**src/rtl/fsm_pattern_detector_param.sv**
```systemverilog
// fsm_pattern_detector_param: programmable serial pattern detector with overlap control and saturating match counter
module fsm_pattern_detector_param #(
    parameter int                 MAX_LEN         = 8,
    parameter logic [MAX_LEN-1:0] DEFAULT_PATTERN = MAX_LEN'(8'b0001_1010),
    parameter int                 DEFAULT_LEN     = 5,
    parameter bit                 OVERLAP         = 1'b1,
    parameter int                 COUNT_W         = 8,
    localparam int                LEN_W           = $clog2(MAX_LEN + 1)
) (
    input  logic               clk,
    input  logic               reset,
    input  logic               valid_in,
    input  logic               d_in,
    input  logic               cfg_load,
    input  logic [MAX_LEN-1:0] cfg_pattern,
    input  logic [LEN_W-1:0]   cfg_len,
    input  logic               clr_count,
    output logic               pattern_flag,
    output logic [COUNT_W-1:0] match_count,
    output logic               count_sat
);
    localparam logic [LEN_W-1:0]   MAX_L = LEN_W'(MAX_LEN);
    localparam logic [COUNT_W-1:0] ONES  = '1;

    logic [MAX_LEN-1:0] hist, pat, nh, mask;
    logic [LEN_W-1:0]   fill, len, fill_inc, len_cfg;
    logic [COUNT_W-1:0] count_inc;
    logic               match;

    // next history, active-length mask, match decision and saturating increments
    always_comb begin
        nh = {hist[MAX_LEN-2:0], d_in};
        for (int i = 0; i < MAX_LEN; i++) mask[i] = i < int'(len);
        match = valid_in && (({1'b0, fill} + 1'b1) >= {1'b0, len}) && ((nh & mask) == (pat & mask));
        fill_inc = (fill == MAX_L) ? fill : fill + 1'b1;
        len_cfg = (cfg_len == '0) ? LEN_W'(1) : (cfg_len > MAX_L) ? MAX_L : cfg_len;
        count_inc = (match_count == ONES) ? match_count : match_count + 1'b1;
    end

    // configuration, history shifting, match pulse and counter update
    always_ff @(posedge clk or negedge reset) begin
        if (!reset) begin
            hist         <= '0;
            fill         <= '0;
            pat          <= DEFAULT_PATTERN;
            len          <= LEN_W'(DEFAULT_LEN);
            pattern_flag <= 1'b0;
            match_count  <= '0;
            count_sat    <= 1'b0;
        end else if (cfg_load) begin
            pat          <= cfg_pattern;
            len          <= len_cfg;
            hist         <= '0;
            fill         <= '0;
            pattern_flag <= 1'b0;
            match_count  <= '0;
            count_sat    <= 1'b0;
        end else begin
            pattern_flag <= match;
            if (valid_in) begin
                hist <= nh;
                fill <= (!OVERLAP && match) ? '0 : fill_inc;
            end
            if (match) begin
                match_count <= clr_count ? COUNT_W'(1) : count_inc;
                count_sat   <= clr_count ? 1'b0 : (count_sat || count_inc == ONES);
            end else if (clr_count) begin
                match_count <= '0;
                count_sat   <= 1'b0;
            end
        end
    end
endmodule

```
**config.mk**
```make
export PLATFORM = ihp-sg13g2
export DESIGN_NAME = fsm_pattern_detector_param
export DESIGN_NICKNAME = d
export VERILOG_FILES = /design/src/rtl/fsm_pattern_detector_param.sv
export SDC_FILE = /design/constraint.sdc
export NUM_CORES = 1
export LEC_CHECK = 0
export BUFFER_PORTS_ARGS = -buffer_cell sg13g2_buf_2
export CAP_MARGIN = 20
export CELL_PAD_IN_SITES_DETAIL_PLACEMENT = 1
export CELL_PAD_IN_SITES_GLOBAL_PLACEMENT = 2
export CORE_MARGIN = 17
export CORE_UTILIZATION = 38
export CTS_CLUSTER_SIZE = 8
export DETAILED_ROUTE_END_ITERATION = 8
export PLACE_DENSITY = 0.84
export SYNTH_ARGS = -nofsm -noshare
export SYNTH_HDL_FRONTEND = slang
export SYNTH_SLANG_ARGS = --single-unit
```
**constraint.sdc**
```tcl
create_clock -name clk -period 1.5 [get_ports clk]
set_clock_uncertainty 0.15 [all_clocks]
set_input_delay 0.15 -clock clk [delete_from_list [all_inputs] [get_ports clk]]
set_output_delay 0.15 -clock clk [all_outputs]
set_load 0.03 [all_outputs]
```
==> flow_summary.yaml, run 1 <==
worst_setup_path:
  slowest_delay_ns: 0.22
  worstPathBufferInverterCount: 2
  crit_fanout: 7
  r2r-start: "len[0]"
  rr_endpoint: "match_count[2]"
  r2r_cells: 8
  reg2reg_slack_ns: 0.09
  required_ns: 1.43
  crit_path_start: "len[0]"
  cp_top_family: "compound AO/OA/AOI/OAI gates"
  crit_slowest_cell: "dfrbpq_2"
  crit_arrival_ns: 1.34
  startpoint_type: "flop"
  crit_type: "reg2reg"
  crit_path_cell_trace: "nor2b_2, a22oi_1, buf_1, a21o_1, a21oi_2, buf_8, nand4_1, a221oi_1"
  worstSetupEndpointType: "flop"
clocking:
  clock_path_buffers: 2
  htreeDepth: 3
  insertion_delay_ns: 0.23
  clk_pin_slew_ns: 0.04
  cts-root-buf: "buf_4"
  cts_made_buffers: 9
  cts_tree: "built"
  cts_sinks: 33
drt:
  wl_per_cell_um: 22.7
  viasPerCell: 5.82
  routed_wl_mm: 6.31
  drtIter0Drc: 87
  vias: 1619
  metal2_length_mm: 3.51
  drtAntennaViolNets: 0
  metal4WireLength_um: 45
  drcViolationCount: 0
  first_pass_iters: 4
  dr_wl_metal3_mm: 2.75
synth:
  yosysTopAreaCellShare_pct: 48.7
  synth_top_area_cell: "dfrbpq_1"
  ys_seq_area_share_pct: 48.7
  synth_seq_cells: 33
  avgSynthCellArea_um2: 16.5
  synthCells: 201
  syn_area_um2: 3320
  synth_area_leaders: "dfrbpq_1, a21oi_1, mux2_1"
  synthesis.nets: 219
  synth.distinct_cells: 28
  yosysWarnings: 1
global_routing:
  grt_max_degree: 9
  grt_pass1_wl_mm: 10.3
  grt_pass1_vias: 1762
  antenna_found_initial: 0
  grtUsageTotal_pct: 5.84
  overflow: 0
die:
  die_area_um2: 16200
  start_util_pct: 39.3
  core_area_um2: 8450
  std_cell_rows: 24
  die_w_um: 127
  die_h_um: 127
  tapCellCount: 0
  ioPinCount: 28
layout:
  fillCellCount: 588
  area_growth_pct: 23.0
  layout-drive-gt1-share_pct: 19.1
  final_area_um2: 4080
  final_cells: 278
  multi_input_area_um2: 1520
  fin_nets: 291
  diodes: 0
  regArea_um2: 1620
sta:
  drv_slew: 0
  drv_fanout: 0
  final-setup-viol-count: 0
  fmax_ghz: 0.709
  worst-slew-pin-transition_ns: 0.193
  setup_slack_ns: 0.0903
  timing.slew.headroom_pct: 92.3
  finalCriticalPeriod_ns: 1.41
  holdWs_ns: 0.0260
  hold_viol: 0
  setup_tns_ns: 0
  finalCritPeriodShare_pct: 94.0
power:
  power.density_nw_per_um2: 474
  irDropWorstVdd_mv: 3.60
  leakage_nw: 266
placed_design:
  dp_hpwl_mm: 4.61
  placed_cells: 238
  place_ws_ns: 0.0237
  place.gp.congestion: 0.475
  dpl_cell_area_um2: 3600
  place.port_buffers: 27
min_path:
  hp-class: "in2async"
run_status:
  status: "complete, no violations"
flow_run:
  drv_cap: 0
-- flip-flops by register name, summed over array words and instances, names as in the netlist --
name          cells
count_sat         1
fill              4
hist              7
len               4
match_count       8
pat               8
pattern_flag      1
-- layout make-up --
cell class | instances | area share [%]
Clock buffer | 9 | 3.20
Clock inverter | 7 | 0.933
Inverter | 12 | 1.60
Multi-Input combinational cell | 146 | 37.3
Sequential cell | 33 | 39.7
Timing Repair Buffer | 71 | 17.2
-- Yosys cell counts --
master    instances
mux2_1            8
xor2_1            6
xnor2_1           5
nor4_2            2
nor4_1            1
nand4_1          11
nor3_2            1
buf_2             1
nand2b_1          2
a21o_1            4
nor2_1           20
o21ai_1           9
buf_1             6
nand3b_1          1
or2_1             4
and3_1            3
a22oi_1           1
buf_8             3
nor2b_1          10
nand2_1          19
a21oi_1          20
a221oi_1          7
nand3_1           3
nor3_1            5
a21oi_2           1
and2_1            3
inv_1            12
dfrbpq_1         33
-- routing by layer --
layer,part of all wire (%),GRT usage (%),vias up
Metal5,0,0,-
Metal4,0.71,0,0
Metal3,44,8.88,4
Metal2,56,15.2,738
Metal1,-,-,877
-- worst register-to-register path: stages (launching register included) --
cell,delay (ns)
dfrbpq_2,0.22
nor2b_2,0.11
a22oi_1,0.08
buf_1,0.09
a21o_1,0.12
a21oi_2,0.11
buf_8,0.11
nand4_1,0.11
a221oi_1,0.16
-- repair_timing --
action / in CTS / in global routing
setup buffers: 0 / 14
gates resized for setup: 1 / 7
endpoints found under the setup margin: 1 / 8
hold buffers: 10 / 0
pin swaps: 1 / 13
endpoints found under the hold margin: 10 / 0
-- cell families (layout without fill, tap and decap cells) --
kind of cell / count (synthesis) / count (layout) / share of synthesized area [%]
flip-flops: 33 / 33 / 48.7
AND/OR/NAND/NOR: 85 / 85 / 23.2
multiplexers: 8 / 8 / 4.37
XOR/XNOR: 11 / 11 / 4.81
AO/OA/AOI/OAI: 42 / 42 / 13.3
buffers and inverters: 22 / 99 / 5.68
-- metrics by stage --
| stage | power (mW) | util [%] |
|---|---|---|
| after detailed placement | 1.44 | 42.6 |
| after global routing | 2.02 | 48.3 |
| after global placement | 1.44 | 42.6 |
| final | 1.93 | 48.3 |
| after CTS | 1.92 | 46.6 |
| after floorplan | 1.39 | - |
-- power breakdown --
part           switching, mW  internal [mW]
sequential            0.0243           1.23
combinational          0.112          0.112
clock                  0.227          0.233
-- cell usage in the layout, fill, tap and decap left out --
cell type and n:
a21o_1 3, a21o_2 1, a21oi_1 20, a21oi_2 1
a221oi_1 7, a22oi_1 1, and2_1 3, and3_1 3
buf_1 27, buf_2 31, buf_4 10, buf_8 2
dfrbpq_1 30, dfrbpq_2 3, dlygate4sd3_1 10, inv_1 19
mux2_1 8, nand2_1 19, nand2b_1 2, nand3_1 3
nand3b_1 1, nand4_1 11, nor2_1 20, nor2b_1 8
nor2b_2 2, nor3_1 5, nor3_2 1, nor4_1 1
nor4_2 2, o21ai_1 9, or2_1 4, xnor2_1 5
xor2_1 6
-- how the worst max path moves through the flow --
| stage | end | slack, ns | cells after the start |
|---|---|---|---|
| 2_1_floorplan | match_count[6] | 0.15 | 6 |
| 3_5_place_dp | match_count[1] | 0.02 | 6 |
| 4_1_cts | match_count[2] | 0.002 | 7 |
| 3_3_place_gp | match_count[3] | 0.04 | 7 |
| 5_1_grt | match_count[5] | -0.01 | 7 |
| 6_report | match_count[2] | 0.09 | 8 |
No activity file was read; power rests on OpenSTA's default activity.
==> run 2, diff against run 1 <==
- PLACE_DENSITY: 0.84 -> unset
- PLACE_DENSITY_LB_ADDON: unset -> 0.15
==> run 2 against run 1 <==
  * The run now ends with negative setup slack unresolved
  * Sequential power about the same
  * Global-route usage increased by 0.43 points
  * Setup slack got worse by 0.094 ns
  * Core utilization decreased by 0.11 points
  * Flip-flop and latch count unchanged
  * Hold slack got worse by 0.0042 ns
  * Routed wire length increased by 11%
  * Sequential share of layout area increased by 0.088 points
  * Critical path depth decreased by 1
  * Fmax decreased by 6.3%
==> flow_summary.yaml, run 2 (synthesis results as in run 1) <==
sta:
  grt_setup_unrepaired: "yes"
  setup_slack_ns: -0.00371
  timing.slew.headroom_pct: 90.5
  final-setup-viol-count: 1
  drv_slew: 0
  holdWs_ns: 0.0217
  finalCriticalPeriod_ns: 1.50
  setup_tns_ns: -0.00371
  worst-slew-pin-transition_ns: 0.238
  fmax_ghz: 0.665
  hold_viol: 0
  drv_fanout: 0
  finalCritPeriodShare_pct: 100
drt:
  first_pass_iters: 4
  metal4WireLength_um: 124
  viasPerCell: 6.05
  drcViolationCount: 0
  routed_wl_mm: 7.03
  metal2_length_mm: 3.74
  drtIter0Drc: 98
  wl_per_cell_um: 25.2
  dr_wl_metal3_mm: 3.17
  drtAntennaViolNets: 0
  vias: 1687
die:
  std_cell_rows: 24
  start_util_pct: 39.3
  die_h_um: 127
  die_w_um: 127
  die_area_um2: 16200
  core_area_um2: 8450
  tapCellCount: 0
  ioPinCount: 28
global_routing:
  grt_pass1_wl_mm: 11.2
  antenna_found_initial: 0
  grt_pass1_vias: 1813
  overflow: 0
  grt_max_degree: 9
  grtUsageTotal_pct: 6.27
worst_setup_path:
  crit_path_start: "len[0]"
  worstSetupEndpointType: "flop"
  crit_arrival_ns: 1.44
  crit_fanout: 4
  crit_type: "reg2reg"
  startpoint_type: "flop"
  required_ns: 1.44
  r2r-start: "len[0]"
placed_design:
  placed_cells: 244
  dpl_cell_area_um2: 3630
  place.port_buffers: 27
  dp_hpwl_mm: 5.24
  place.gp.congestion: 0.482
power:
  power_mw: 1.94
  leakage_nw: 268
  power.density_nw_per_um2: 476
  irDropWorstVdd_mv: 5.37
layout:
  fin_nets: 292
  final_cells: 279
  diodes: 0
  fillCellCount: 592
  area_growth_pct: 22.7
  reg.largest.list: "match_count x8, pat x8, hist x7"
  layout_common_cells: "buf_1, dfrbpq_1, buf_2"
  final_area_um2: 4070
  layout_commonest_cell: "buf_1"
  layout-drive-gt1-share_pct: 17.6
clocking:
  insertion_delay_ns: 0.23
  cts_made_buffers: 9
  cts-root-buf: "buf_4"
  htreeDepth: 3
  clock_path_buffers: 2
  cts_tree: "built"
  cts_sinks: 33
  clk_pin_slew_ns: 0.04
flow_run:
  drv_cap: 0
run_status:
  status: "complete, but fails checks"
  violations: "negative setup slack"
min_path:
  hp-class: "in2async"
run 2: what timing repair did:
| action | 4_1_cts | 5_1_grt |
|---|---|---|
| hold endpoints to repair | 11 | 0 |
| gates cloned | 0 | 0 |
| setup buffers | 0 | 9 |
| hold buffers | 10 | 0 |
| endpoints found under the setup margin | 3 | 10 |
| resized for setup | 2 | 6 |
| pin swaps | 0 | 18 |
run 2: metrics by stage:
step	util [%]	setup slack, ns
after floorplan	-	0.154
after global placement	43.0	0.0231
after detailed placement	43.0	0.0101
after CTS	47.0	0.0258
after global routing	48.2	-0.0652
final	48.2	-0.00371
run 2: power by group:
| part | internal [mW] | switching (mW) |
|---|---|---|
| Combinational | 0.112 | 0.125 |
| Sequential | 1.22 | 0.0232 |
| Clock | 0.233 | 0.220 |
run 2: cell type report:
type / instances / area [um2] / share of cell area (%)
multi-input combinational: 146 / 1520 / 37.3
inverter: 12 / 65.3 / 1.60
clock buffer: 9 / 131 / 3.21
timing repair buffer: 72 / 699 / 17.1
clock inverter: 7 / 38.1 / 0.935
sequential: 33 / 1620 / 39.8
run 2: path summary, 6_finish.rpt:
| path | to | slack, ns | cells past startpoint |
|---|---|---|---|
| worst min-delay path | match_count[7] | 0.02 | 1 |
| min in group clk | len[2] | 0.03 | 3 |
| worst max-delay path | match_count[3] | -0.004 | 7 |
| max in group asynchronous | hist[2] | 0.87 | 2 |
| worst min register to register | count_sat | 0.16 | 2 |
| worst max register to register | match_count[3] | -0.004 | 7 |
run 2: layer usage:
metal	up-vias	global-route usage [%]	part of all wire, %
Metal1	878	-	-
Metal2	783	15.6	53
Metal3	26	10.1	45
Metal4	0	0	1.8
Metal5	-	0	0
run 2: worst max-delay path, stage by stage, from the launching register on:
cell      delay [ns]
dfrbpq_2        0.21
nor2b_1         0.12
a22oi_1         0.10
a221oi_1        0.24
or2_2           0.16
buf_1           0.10
nand4_1         0.14
a221oi_1        0.15
==> run 3, diff against run 2 <==
- ABC_AREA: unset -> 1
- CORE_UTILIZATION: 38 -> 30
==> run 3 against run 2 <==
  * The run now ends clean
  * Clock-buffer cell count stayed put
  * Cell area is 0.22% higher
  * Clock power is 5.5% higher
  * Hold slack hardly changed
  * First-iteration DRC count is 30% lower
  * Die area is 16% higher
  * Combinational power is 24% lower
  * Core utilization is 7.8 points lower
  * Synthesized cell count is 8.0% higher
  * Critical path type unchanged
  * Largest cell class unchanged
==> flow_summary.yaml, run 3 <==
run_status:
  status: "complete, no violations"
global_routing:
  grtUsageTotal_pct: 5.27
  overflow: 0
  grt_pass1_wl_mm: 10.9
  grt_max_degree: 9
  grt_pass1_vias: 1803
  antenna_found_initial: 0
worst_setup_path:
  crit_type: "reg2reg"
  crit_slowest_cell: "dfrbpq_2"
  crit_arrival_ns: 1.38
  crit_fanout: 5
  worstPathBufferInverterCount: 1
  startpoint_type: "flop"
  slowest_delay_ns: 0.19
  cp_top_family: "simple AND/OR/NAND/NOR gates"
  cp.depth: 10
  worstSetupEndpointType: "flop"
  crit_path_cell_trace: "nand3_1, nor2_2, nand4_1, nor2_2, inv_4, o21ai_1, nand2_2, nor2_2, nand2_2, nand2_2"
  r2r_cells: 10
  required_ns: 1.46
clocking:
  cts-root-buf: "buf_4"
  htreeDepth: 3
  insertion_delay_ns: 0.23
  cts_made_buffers: 9
  clk_pin_slew_ns: 0.04
  cts_tree: "built"
  cts_sinks: 33
  clock_path_buffers: 2
placed_design:
  place.gp.congestion: 0.473
  dp_hpwl_mm: 4.95
  place.port_buffers: 27
synth:
  synthTopCellsByCount: "nand2_1, dfrbpq_1, inv_1, o21ai_1, nor2_1"
  avgSynthCellArea_um2: 14.8
  yosysMostFrequentCell: "nand2_1"
  synthesis.nets: 235
  yosysWarnings: 1
  syn_area_um2: 3210
  synth_area_leaders: "dfrbpq_1, nand2_1, o21ai_1"
  synth_flop_cell: "dfrbpq_1"
  synth.distinct_cells: 23
  synth_seq_cells: 33
  synthCells: 217
  yosysTopAreaCellShare_pct: 50.4
  synth_top_area_cell: "dfrbpq_1"
  ys_seq_area_share_pct: 50.4
sta:
  timing.slew.headroom_pct: 87.1
  drv_fanout: 0
  drv_slew: 0
  worst-slew-pin-transition_ns: 0.323
  fmax_ghz: 0.706
  hold_viol: 0
  finalCritPeriodShare_pct: 94.4
  final-setup-viol-count: 0
  finalCriticalPeriod_ns: 1.42
  holdWs_ns: 0.0214
layout:
  reg.largest.list: "match_count x8, pat x8, hist x7"
  fillCellCount: 727
  diodes: 0
  area_growth_pct: 27.2
  layout-drive-gt1-share_pct: 21.5
  fin_nets: 310
  layout_common_cells: "nand2_1, inv_1, dfrbpq_1"
  fin_util_pct: 40.4
  layout_commonest_cell: "nand2_1"
drt:
  viasPerCell: 5.46
  wl_per_cell_um: 22.9
  metal2_length_mm: 3.81
  routed_wl_mm: 6.81
  first_pass_iters: 4
  drcViolationCount: 0
  dr_wl_metal3_mm: 2.98
  vias: 1621
  drtAntennaViolNets: 0
  metal4WireLength_um: 22
  drtIter0Drc: 69
power:
  leakage_nw: 371
  irDropWorstVdd_mv: 7.40
  power.density_nw_per_um2: 467
die:
  core_area_um2: 10100
  die_w_um: 137
  ioPinCount: 28
  die_area_um2: 18900
  tapCellCount: 0
  die_h_um: 137
  start_util_pct: 31.8
  std_cell_rows: 26
flow_run:
  drv_cap: 0
min_path:
  hp-class: "in2async"
==> run 3: cell types whose count changed after synthesis, sizes merged, moves of 6 or more <==
cell,previous run,this run
nand2,19,64
a21oi,21,10
nand3,3,12
nor2b,10,4
a221oi,7,0
buf,10,2
o21ai,9,19
nand4,11,4
inv,12,26
==> run 3: worst register-to-register path, stage delays in order, from the launching register on <==
cell,delay [ns]
dfrbpq_2,0.19
nand3_1,0.18
nor2_2,0.13
nand4_1,0.16
nor2_2,0.16
inv_4,0.05
o21ai_1,0.05
nand2_2,0.08
nor2_2,0.06
nand2_2,0.06
nand2_2,0.03
==> run 3: where the power goes <==
group,internal (mW),total [mW],switching [mW]
sequential,1.23,1.25,0.0244
combinational,0.0852,0.179,0.0936
clock,0.234,0.478,0.244
==> run 3: cells by family (layout without fill, tap and decap cells) <==
logic type / count (synthesis) / in the layout / share of synthesized area (%)
buffers and inverters: 28 / 108 / 5.03
AND/OR/NAND/NOR: 110 / 110 / 28.2
XOR/XNOR: 10 / 10 / 4.52
AO/OA/AOI/OAI: 31 / 31 / 9.04
multiplexers: 5 / 5 / 2.83
flip-flops: 33 / 33 / 50.4
==> run 3: metrics by stage <==
stage / instances / worst slack [ns] / TNS, ns / area (um2) / total power [mW]
2_1_floorplan: 217 / 0.0782 / 0 / 3210 / 1.35
3_3_place_gp: 257 / 0.0197 / 0 / 3550 / 1.41
3_5_place_dp: 257 / 0.0459 / 0 / 3550 / 1.41
4_1_cts: 288 / 0.00982 / 0 / 3960 / 1.92
5_1_grt: 297 / -0.00347 / -0.00564 / 4080 / 1.98
6_report: 297 / 0.0844 / 0 / 4080 / 1.91
==> run 3: worst paths after layout <==
path	from	endpoint	slack, ns
worst min register to register	hist[2]	hist[2]	0.14
max in group asynchronous	reset	pat[0]	0.88
worst min-delay path	reset	match_count[7]	0.02
min in group clk	clr_count	match_count[7]	0.04
worst max register to register	match_count[0]	count_sat	0.08
worst max-delay path	match_count[0]	count_sat	0.08
==> run 3: cell type report <==
class	instances	area, um2	area share [%]
Clock buffer	9	131	3.20
Clock inverter	7	38.1	0.933
Sequential cell	33	1620	39.7
Inverter	26	149	3.64
Timing Repair Buffer	66	682	16.7
Multi-Input combinational cell	156	1460	35.8
==> run 3: routing by layer <==
metal,global-route usage [%],up-vias,part of all wire (%)
Metal1,-,877,-
Metal4,0,0,0.32
Metal3,8.27,6,44
Metal2,13.4,738,56
Metal5,0,-,0
==> run 3: timing repair <==
action                     in CTS  in global routing
setup endpoints to repair       0                  9
hold endpoints to repair       13                  0
hold buffers                   15                  0
resized for setup               0                 10
setup buffers                   0                  9
